<file path="config.mk">
export PLATFORM = ihp-sg13g2
export DESIGN_NAME = sram_oq_write_ctrl
export DESIGN_NICKNAME = d
export VERILOG_FILES = /design/src/rtl/sram_oq_write_ctrl.sv
export SDC_FILE = /design/constraint.sdc
export NUM_CORES = 2
export LEC_CHECK = 0
export BUFFER_PORTS_ARGS = -buffer_cell sg13g2_buf_2
export CORE_MARGIN = 24
export CORE_UTILIZATION = 30
export DETAILED_ROUTE_END_ITERATION = 8
export PLACE_DENSITY = 0.53
export REMOVE_ABC_BUFFERS = 1
export SYNTH_ARGS = -nofsm -noshare
export SYNTH_HDL_FRONTEND = slang
export SYNTH_SLANG_ARGS = --single-unit
</file>
<file path="constraint.sdc">
create_clock -name memclk -period 5.2 [get_ports memclk]
set_input_delay 0.26 -clock memclk [delete_from_list [all_inputs] [get_ports memclk]]
set_output_delay 0.26 -clock memclk [all_outputs]
set_load 0.1 [all_outputs]
</file>
<file path="src/rtl/sram_oq_write_ctrl.sv">
// sram_oq_write_ctrl: takes the arbiter's word stream, places each word in the
// circular SRAM region of its output queue, buffers it in a small skid FIFO and
// issues SRAM writes. Keeps per-queue occupancy, drops whole packets that do not
// fit and announces every fully written packet to the read-side scheduler.
module sram_oq_write_ctrl #(
  parameter int NUM_QUEUES  = 5,
  parameter int DATA_WIDTH  = 202,
  parameter int QID_WIDTH   = 3,
  parameter int QDEPTH_BITS = 16,
  parameter int SKID_DEPTH  = 4
) (
  input  logic                             memclk,
  input  logic                             reset,
  input  logic                             din_valid,
  input  logic [DATA_WIDTH-1:0]            din,
  input  logic [QID_WIDTH-1:0]             queue_id,
  output logic                             sram_wr_en,
  output logic [QID_WIDTH+QDEPTH_BITS-1:0] sram_wr_addr,
  output logic [DATA_WIDTH-1:0]            sram_wr_data,
  input  logic                             sram_wr_ready,
  input  logic                             rd_free_valid,
  input  logic [QID_WIDTH-1:0]             rd_free_qid,
  input  logic [QDEPTH_BITS:0]             rd_free_words,
  output logic                             pkt_commit,
  output logic [QID_WIDTH-1:0]             pkt_commit_qid,
  output logic [QDEPTH_BITS-1:0]           pkt_commit_addr,
  output logic [QDEPTH_BITS:0]             pkt_commit_len,
  output logic [NUM_QUEUES-1:0]            queue_full,
  output logic                             drop_pulse,
  output logic [31:0]                      drop_count
);

  // Occupancy and packet length need one extra bit: a region can be exactly full.
  localparam int OW  = QDEPTH_BITS + 1;
  localparam int SPW = (SKID_DEPTH > 1) ? $clog2(SKID_DEPTH) : 1;
  localparam logic [OW-1:0]  QSIZE     = {1'b1, {QDEPTH_BITS{1'b0}}};
  localparam logic [SPW:0]   SKID_FULL = (SPW+1)'(SKID_DEPTH);

  typedef struct packed {
    logic [QID_WIDTH-1:0]   qid;
    logic [QDEPTH_BITS-1:0] off;
    logic [QDEPTH_BITS-1:0] start;
    logic [OW-1:0]          len;
    logic [DATA_WIDTH-1:0]  data;
  } entry_t;

  // Per-queue state, gathered into flat vectors for the input-side selection.
  logic [NUM_QUEUES-1:0][QDEPTH_BITS-1:0] wr_ptr_all;
  logic [NUM_QUEUES-1:0][QDEPTH_BITS-1:0] start_ptr_all;
  logic [NUM_QUEUES-1:0][OW-1:0]          occ_all;
  logic [NUM_QUEUES-1:0][OW-1:0]          cur_len_all;

  logic                   sel_hit;
  logic [QDEPTH_BITS-1:0] sel_wr_ptr;
  logic [QDEPTH_BITS-1:0] sel_start;
  logic [OW-1:0]          sel_occ;
  logic [OW-1:0]          sel_len;

  logic   eop_in;
  logic   fifo_full;
  logic   fifo_empty;
  logic   can_accept;
  logic   accept;
  logic   fail;
  logic   push;
  logic   pop;
  entry_t push_entry;
  entry_t head;

  logic dropping_reg;
  logic dropping_next;

  entry_t            fifo_mem [SKID_DEPTH];
  logic [SPW-1:0]    wr_idx_reg;
  logic [SPW-1:0]    rd_idx_reg;
  logic [SPW:0]      count_reg;

  logic                   commit_reg;
  logic [QID_WIDTH-1:0]   commit_qid_reg;
  logic [QDEPTH_BITS-1:0] commit_addr_reg;
  logic [OW-1:0]          commit_len_reg;
  logic                   drop_pulse_reg;
  logic [31:0]            drop_count_reg;

  // Pick the state of the queue addressed by queue_id; no hit means an invalid id.
  always_comb begin
    sel_hit    = 1'b0;
    sel_wr_ptr = '0;
    sel_start  = '0;
    sel_occ    = '0;
    sel_len    = '0;
    for (int i = 0; i < NUM_QUEUES; i++) begin
      if (queue_id == QID_WIDTH'(i)) begin
        sel_hit    = 1'b1;
        sel_wr_ptr = wr_ptr_all[i];
        sel_start  = start_ptr_all[i];
        sel_occ    = occ_all[i];
        sel_len    = cur_len_all[i];
      end
    end
  end

  assign eop_in     = din[DATA_WIDTH-1];
  assign fifo_full  = (count_reg == SKID_FULL);
  assign fifo_empty = (count_reg == '0);
  assign can_accept = sel_hit && (sel_occ != QSIZE) && !fifo_full;
  assign accept     = din_valid && !dropping_reg && can_accept;
  // A word arriving while already dropping is discarded silently, not re-counted.
  assign fail       = din_valid && !dropping_reg && !can_accept;
  assign push       = accept;
  assign pop        = sram_wr_en && sram_wr_ready;

  // Dropping starts on a failed non-EOP word and ends with the packet's EOP.
  always_comb begin
    dropping_next = dropping_reg;
    if (din_valid) begin
      if (dropping_reg) begin
        if (eop_in) dropping_next = 1'b0;
      end else if (!can_accept && !eop_in) begin
        dropping_next = 1'b1;
      end
    end
  end

  // Build the FIFO entry for the accepted word from the selected queue's state.
  always_comb begin
    push_entry       = '0;
    push_entry.qid   = queue_id;
    push_entry.off   = sel_wr_ptr;
    push_entry.start = sel_start;
    push_entry.len   = sel_len + OW'(1);
    push_entry.data  = din;
  end

  genvar gi;
  generate
    for (gi = 0; gi < NUM_QUEUES; gi++) begin : g_queue
      logic                   hit_q;
      logic                   acc_q;
      logic                   rb_q;
      logic                   free_q;
      logic [OW:0]            occ_up;
      logic [OW:0]            occ_down;
      logic [OW:0]            occ_diff;
      logic [QDEPTH_BITS-1:0] wr_ptr_reg;
      logic [QDEPTH_BITS-1:0] wr_ptr_next;
      logic [QDEPTH_BITS-1:0] start_ptr_reg;
      logic [QDEPTH_BITS-1:0] start_ptr_next;
      logic [OW-1:0]          occ_reg;
      logic [OW-1:0]          occ_next;
      logic [OW-1:0]          cur_len_reg;
      logic [OW-1:0]          cur_len_next;

      assign hit_q  = (queue_id == QID_WIDTH'(gi));
      assign acc_q  = accept && hit_q;
      assign rb_q   = fail && hit_q;
      assign free_q = rd_free_valid && (rd_free_qid == QID_WIDTH'(gi));

      // Rollback and free are summed before clamping so one cycle never wraps below zero.
      assign occ_up   = {1'b0, occ_reg} + {{OW{1'b0}}, acc_q};
      assign occ_down = (rb_q   ? {1'b0, cur_len_reg}   : '0) +
                        (free_q ? {1'b0, rd_free_words} : '0);
      assign occ_diff = occ_up - occ_down;

      // Pointer, length and occupancy updates for this queue.
      always_comb begin
        wr_ptr_next    = wr_ptr_reg;
        start_ptr_next = start_ptr_reg;
        cur_len_next   = cur_len_reg;
        if (rb_q) begin
          wr_ptr_next  = start_ptr_reg;
          cur_len_next = '0;
        end else if (acc_q) begin
          wr_ptr_next = wr_ptr_reg + QDEPTH_BITS'(1);
          if (eop_in) begin
            cur_len_next   = '0;
            start_ptr_next = wr_ptr_reg + QDEPTH_BITS'(1);
          end else begin
            cur_len_next = cur_len_reg + OW'(1);
          end
        end
        occ_next = (occ_up > occ_down) ? occ_diff[OW-1:0] : '0;
      end

      // Per-queue state registers.
      always_ff @(posedge memclk) begin
        if (reset) begin
          wr_ptr_reg    <= '0;
          start_ptr_reg <= '0;
          occ_reg       <= '0;
          cur_len_reg   <= '0;
        end else begin
          wr_ptr_reg    <= wr_ptr_next;
          start_ptr_reg <= start_ptr_next;
          occ_reg       <= occ_next;
          cur_len_reg   <= cur_len_next;
        end
      end

      assign wr_ptr_all[gi]    = wr_ptr_reg;
      assign start_ptr_all[gi] = start_ptr_reg;
      assign occ_all[gi]       = occ_reg;
      assign cur_len_all[gi]   = cur_len_reg;
      assign queue_full[gi]    = (occ_reg == QSIZE);
    end
  endgenerate

  // Skid FIFO storage; contents are qualified by the count, so no reset is needed.
  always_ff @(posedge memclk) begin
    if (push) fifo_mem[wr_idx_reg] <= push_entry;
  end

  // Skid FIFO pointers and fill count.
  always_ff @(posedge memclk) begin
    if (reset) begin
      wr_idx_reg <= '0;
      rd_idx_reg <= '0;
      count_reg  <= '0;
    end else begin
      if (push) wr_idx_reg <= wr_idx_reg + SPW'(1);
      if (pop)  rd_idx_reg <= rd_idx_reg + SPW'(1);
      case ({push, pop})
        2'b10:   count_reg <= count_reg + (SPW+1)'(1);
        2'b01:   count_reg <= count_reg - (SPW+1)'(1);
        default: count_reg <= count_reg;
      endcase
    end
  end

  assign head = fifo_mem[rd_idx_reg];

  // Head of the FIFO drives the write port; zero when idle so nothing stale leaks out.
  assign sram_wr_en   = !fifo_empty;
  assign sram_wr_addr = fifo_empty ? '0 : {head.qid, head.off};
  assign sram_wr_data = fifo_empty ? '0 : head.data;

  // Input-side drop state.
  always_ff @(posedge memclk) begin
    if (reset) dropping_reg <= 1'b0;
    else       dropping_reg <= dropping_next;
  end

  // Commit announcement follows the SRAM's acceptance of the EOP word.
  always_ff @(posedge memclk) begin
    if (reset) begin
      commit_reg      <= 1'b0;
      commit_qid_reg  <= '0;
      commit_addr_reg <= '0;
      commit_len_reg  <= '0;
    end else begin
      commit_reg <= pop && head.data[DATA_WIDTH-1];
      if (pop && head.data[DATA_WIDTH-1]) begin
        commit_qid_reg  <= head.qid;
        commit_addr_reg <= head.start;
        commit_len_reg  <= head.len;
      end
    end
  end

  // Drop pulse and saturating drop counter.
  always_ff @(posedge memclk) begin
    if (reset) begin
      drop_pulse_reg <= 1'b0;
      drop_count_reg <= '0;
    end else begin
      drop_pulse_reg <= fail;
      if (fail && (drop_count_reg != '1)) drop_count_reg <= drop_count_reg + 32'd1;
    end
  end

  assign pkt_commit      = commit_reg;
  assign pkt_commit_qid  = commit_qid_reg;
  assign pkt_commit_addr = commit_addr_reg;
  assign pkt_commit_len  = commit_len_reg;
  assign drop_pulse      = drop_pulse_reg;
  assign drop_count      = drop_count_reg;

endmodule
</file>
**After elaboration in Yosys (flattened, before gate mapping)**

Memory sizes are Yosys's and may differ from the RTL's. A register that Yosys moved wholly into a read port is not among the register bits.
Index checks and enable logic that the tools add are counted.

- Bitwise gates (word level): 10
- Add/subtract/negate cells: 31
- Mux-type cells: 60
- Eq/ne operators: 18
- Reduce and logical (&&, ||, !) cells: 53
- $lt $le $gt $ge: 5

Operators by type and width:

| cell | count |
|---|---|
| 17-bit two-way mux | 25 |
| 16-bit two-way mux | 20 |
| 202-bit two-way mux | 1 |
| 17-bit by 1-bit adder with 17-bit output (second input constant) | 6 |
| 17-bit by 1-bit adder with 18-bit output | 5 |
| 17-bit by 17-bit adder with 18-bit output | 5 |
| 18-bit > comparator | 5 |
| 17-bit equality test (second input constant) | 5 |
| 17-bit subtractor | 5 |
| 16-bit by 1-bit adder with 16-bit output (second input constant) | 5 |
| 32-bit by 1-bit adder with 32-bit output (second input constant) | 1 |
| 32-bit != test (second input constant) | 1 |
| 1-bit logical AND | 24 |
| 2-bit OR reduction | 10 |
| 19-bit two-way mux | 1 |
| 17-bit != test (second input constant) | 1 |
| 3-bit AND reduction | 5 |
| 3-bit by 2-bit equality test with 1-bit output (second input constant) | 4 |
| 2-bit nonzero test | 6 |
| 1-bit two-way mux | 10 |
| 1-bit inverter | 10 |
| 3-bit equality test (second input constant) | 3 |
| 3-bit logical NOT | 3 |
| 3-bit by 1-bit equality test with 1-bit output (second input constant) | 2 |
| 8 further kinds | 14 |

- Memories kept: 1
- Register bits: 408
- Word-level logic and storage cells: 208
- Memory bits (writable): 1016
- Input bits: 230

Memories:

| name | depth | width | read ports | clocked after memory_dff | wr ports | line | RTL |
|---|---|---|---|---|---|---|---|
| fifo_mem | 4 | 254 | 1 | 1 | 1 | 73 | `entry_t fifo_mem [SKID_DEPTH];` |

**Longest topological paths before layout**

- Depth in word-level cells: 17
- Gate-level depth with buffers: 40

**Least setup slack after synthesis**

No wires, ideal clock.

- Kind: input port to flip-flop
- From: input queue_id[0]
- To: register g_queue[3].occ_reg[13]
- Buffers on the path: 16
- Stages on the path: 38
- Setup slack: 1175 ps
- Required time: 5080 ps
- Arrival: 3905 ps
- Library setup time: 120 ps
- Cells stage by stage: buf_8 or2_1 buf_4 nor2_1 buf_4 a221oi_1 buf_2 nand4_1 buf_4 buf_16 a221oi_1 xnor2_1 buf_1 o21ai_1 and4_1 a22oi_1 buf_1 o21ai_1 (+2 left out) buf_2 nand4_1 a21o_1 buf_4 and2_1 buf_4 o21ai_1 buf_4 nor3_1 nor4_2 a22oi_1 or4_1 buf_2 a22oi_1 nand3_1 buf_4 buf_8 nor2_2

- Word-level cells in the longest chain between the ends: 17

RTL lines:

| what | line | RTL |
|---|---|---|
| start, declared | 16 | `input logic [QID_WIDTH-1:0] queue_id,` |
| 3-bit logical NOT | 93 | `if (queue_id == QID_WIDTH'(i)) begin` |
| 17-bit two-way mux (5 in series) | 93 |  |
| 17-bit != test | 106 | `assign can_accept = sel_hit && (sel_occ != QSIZE) && !fifo_full;` |
| 1-bit logical AND (2 in series) | 106 |  |
| 1-bit logical NOT | 109 | `assign fail = din_valid && !dropping_reg && !can_accept;` |
| 1-bit logical AND | 109 |  |
| 1-bit logical AND | 156 | `assign rb_q = fail && hit_q;` |
| 17-bit two-way mux | 161 | `assign occ_down = (rb_q ? {1'b0, cur_len_reg} : '0) +` |
| 17-bit by 17-bit adder with 18-bit output | 161 |  |
| 18-bit > comparator | 182 | `occ_next = (occ_up > occ_down) ? occ_diff[OW-1:0] : '0;` |
| 1-bit inverter (no line) | n/a |  |
| 2-bit OR reduction (no line) | n/a |  |
| end signal, assigned | 195 | `occ_reg <= occ_next;` |
| end, declared | 149 | `logic [OW-1:0] occ_reg;` |

Parallel ways exist; a longest one is shown, timed or not.
A chain may end at the register's enable or synchronous reset.

**Final worst setup path**

- From: input din_valid
- To: register g_queue[4].occ_reg[2]

- Word-level cells in the longest chain between the ends: 8

RTL lines:

| what | line | RTL |
|---|---|---|
| start, declared | 14 | `input logic din_valid,` |
| 1-bit logical AND (*) | 107, 109 |  |
| 1-bit logical AND | 109 |  |
| 1-bit logical AND | 156 |  |
| 17-bit two-way mux | 161 |  |
| 17-bit by 17-bit adder with 18-bit output | 161 |  |
| 18-bit > comparator | 182 |  |
| 1-bit inverter (no line) | n/a |  |
| 2-bit OR reduction (no line) | n/a |  |
| end signal, assigned | 195 |  |
| end, declared | 149 |  |

Mark *: on every way between the ends. The rest lies on a longest branch, timed or not.

==> run summary <==
The layout has 31800 filler cells. The largest fanout on the critical path is 8. Clock skew on the completed layout was measured at 0.0442 ns. The clock latency reported for the late side of the worst-skew pair came out at 0.47 ns. The number of DRC violations after detailed-routing iteration 0 is 3063.

In the post-synthesis netlist, the biggest area contributors are sg13g2_dfrbpq_1, sg13g2_mux2_1, sg13g2_mux4_1. The flow ran to the end, but the final reports show violations. The number of hold violations in the final report is 0.

During I/O placement, the number of pins put on the boundary was 527. The sequential area share after synthesis is 45.7%. The maximum number of buffers from clock root to sink came out at 4. The first-pass GRT wire length is 519000 um. The total number of placement rows came out at 188. The share of the synthesized area in the top cell type came out at 45.7%.

TritonCTS built the clock tree. The post-route minimum period is 4.87 ns. The sum of overflow across all layers after global routing came out at 0. The number of buffers inserted during clock tree synthesis came out at 228. The max-fanout violation count is 2.

Clock-pin slew was measured on the worst setup and hold paths at 0.02 ns. The critical path capture point type is a register. The final number of setup-violating endpoints came out at 0. The slowest stage cell on the critical path is sg13g2_nor3_1. The final period utilization is 93.6%.

The number of max-cap violations came out at 0. The headroom to the max-slew limit came out at 66.8%. The synthesized instance count is 8446. The clock net sink count came out at 1426. The via count of the first global-routing pass came to 65600. Dividing the detail-routed via count by the number of cells gives 6.13. For this floorplan the total number of well-tap instances is 0. The multi-input combinational cell area came out at 71200 um2. The setup TNS is 0 ns.

The worst flop-to-flop path startpoint is g_queue[4].occ_reg[0]. The die height is 762 um. The number of antenna violations at the first check in global routing is 25. Summing every instance area after synthesis gives 153000 um2. For this run, global-route usage on Metal2 was measured as 16.7%. For this run, the share of the core covered by cells in the final layout is 34.9%.

The root cell of the clock tree is sg13g2_buf_16. Setup repair after global routing left no endpoint under its margin. The floorplan step defined a core boundary enclosing 507000 um2. In this design, the critical path's most frequently occurring cell is sg13g2_a221oi_1.

For this run, global-route usage on Metal3 was measured as 13.9%. The static leakage came out at 21700 nW. The areal power density over the cells came out at 209 nW/um2. The final standard cell count with taps included and fillers excluded is 10300. The final layout net count is 10500. After detailed routing, the average wire length per cell comes to 35.0 um. Each instance of the synthesized netlist takes up on average 18.1 um2.

The area growth from synthesis to layout came out at 15.8%. The transition time at the pin with the least slew margin came out at 0.833 ns. In this run the most critical hold path is launched from sram_wr_ready.

By startpoint and endpoint, the worst setup path is classified as in2reg. In this run the horizontal extent of the chip is 762 um. The max-slew violation count came to 0. The congestion estimate from routability-driven global placement came to 0.532. Metal2 is the most crowded layer.

The number of H-tree levels came out at 5. For this run, design rule violations remaining after detail routing come to 0. The worst stage delay on the critical path came out at 0.43 ns. The worst hold slack is 0.149 ns.

The number of different library cells used by synthesis comes to 44. In this run the worst setup path begins at din_valid. The predominant post-synthesis flop cell is sg13g2_dfrbpq_1. The synthesized design spends more area on one cell type than any other, namely sg13g2_dfrbpq_1.

The final antenna-violating net count came out at 0. The data required time of the worst path is 5.51 ns. In the final layout, flip-flops and latches occupy 69900 um2. The initial standard-cell utilization of the core is 30.1%.

The first TritonRoute pass finished after 5 iterations. The detailed-route via count came out at 63100. The port buffer count is 526. The maximum resistive drop on vdd came out at 0.00738 V.

The pin count of the biggest net entering global routing is 17. STA classifies the critical path startpoint as an input pin. The share of final-layout standard cells stronger than drive strength 1 is 8.59%.

Synthesis inferred 1426 register bits. The fmax is 205 MHz. Data arrives at the worst endpoint at 5.18 ns. The total routing resource utilization after global routing is 7.68%. The final reports fail on max-fanout violations. The count of warnings emitted by yosys is 1.

The floorplan die area is 580000 um2. After legalization and detailed placement, the total HPWL measured 287000 um. The global-route track usage on Metal4 came out at 0.224%. Across all setup checks in the final design, the least slack found is 0.331 ns.

The worst slack at placement is 0.110 ns. The tightest min-delay check is of the in2reg type. The cell count after placement came out at 9832.

The flip-flop count of the largest register after layout came out at 1016. The total wire length came out at 360000 um.
[cell usage in the layout, fill, tap and decap left out, drive strengths merged]
master       netlist  layout
a21o             130     130
a21oi            345     345
a221oi            83      83
a22oi            229     229
and2             140     140
and3              54      54
and4              33      33
antennanp          0       5
buf             1278    1495
dfrbpq          1426    1426
dlygate4sd3        0     203
inv              181     183
mux2            1056    1056
mux4             272     272
nand2            571     571
nand2b            81      81
nand3            183     183
nand3b            15      15
nand4             79      79
nor2             699     699
nor2b            276     276
nor3             161     161
nor4              56      56
o21ai            448     448
or2               61      61
or3               31      31
or4               12      12
tiehi              1    1426
xnor2            363     363
xor2             182     182
[worst max-delay path: cells and delay by family]
kind            cells  cell delay [ns]
compound gates      8             1.35
xor+xnor            1             0.28
buf+inv             4             1.04
simple gates       13             2.23
[metrics by stage]
step                      power [mW]  instance area [um2]
after CTS                       37.2               177000
after floorplan                 26.4               152000
final                           37.1               177000
after global routing            38.4               177000
after detailed placement        26.7               162000
after global placement          26.6               162000
[cell usage after synthesis (all sizes together), types with 15 or more instances]
| library cell | instances |
|---|---|
| a221oi | 83 |
| dfrbpq | 1426 |
| nor4 | 56 |
| nand2 | 571 |
| o21ai | 448 |
| nand2b | 81 |
| a21oi | 345 |
| a21o | 130 |
| nand3 | 183 |
| buf | 1278 |
| xor2 | 182 |
| mux4 | 272 |
| and4 | 33 |
| or3 | 31 |
| xnor2 | 363 |
| nand4 | 79 |
| a22oi | 229 |
| nor3 | 161 |
| and2 | 140 |
| nor2 | 699 |
| and3 | 54 |
| nand3b | 15 |
| nor2b | 276 |
| or2 | 61 |
| mux2 | 1056 |
| inv | 181 |
[power breakdown]
part           internal, mW  switching (mW)
Clock                  6.76            3.57
Combinational          3.48            4.06
Sequential             18.2           0.942
Total                  28.5            8.57
[final cells by class]
cell class                      instances  area share, %
Inverter                              181          0.561
Antenna cell                            5         0.0154
Clock inverter                          2        0.00718
Clock buffer                          242           6.19
Sequential cell                      1426           39.5
Timing Repair Buffer                 1456           7.67
Multi-Input combinational cell       5560           40.2
Tie cell                             1426           5.85
[worst paths after layout]
path                                end  slack [ns]  cells past startpoint
hold / removal            rd_idx_reg[1]        0.15                      4
setup reg to reg  g_queue[1].occ_reg[7]        0.36                     26
setup / recovery  g_queue[4].occ_reg[2]        0.33                     26
hold reg to reg        fifo_mem[1][253]        0.28                      2
[routing by layer]
| metal | wire length [um] | share of wire (%) |
|---|---|---|
| Metal5 | 1080 | 0.30 |
| Metal4 | 9460 | 2.6 |
| Metal2 | 170000 | 47 |
| Metal3 | 179000 | 50 |
[logic make-up after synthesis]
group | synth area share, %
buf+inv | 7.67
compound gates | 8.25
mux | 19.3
other cells | 0.00475
simple gates | 13.8
xor+xnor | 5.18
flops | 45.7
[what timing repair did]
| action | 4_1_cts | 5_1_grt |
|---|---|---|
| hold buffers | 203 | 0 |
| endpoints found under the hold margin | 807 | 0 |
| setup endpoints to repair | 0 | 82 |
| setup buffers | 0 | 14 |
| gates resized for setup | 0 | 3 |
(Power assumes the default switching activity.)
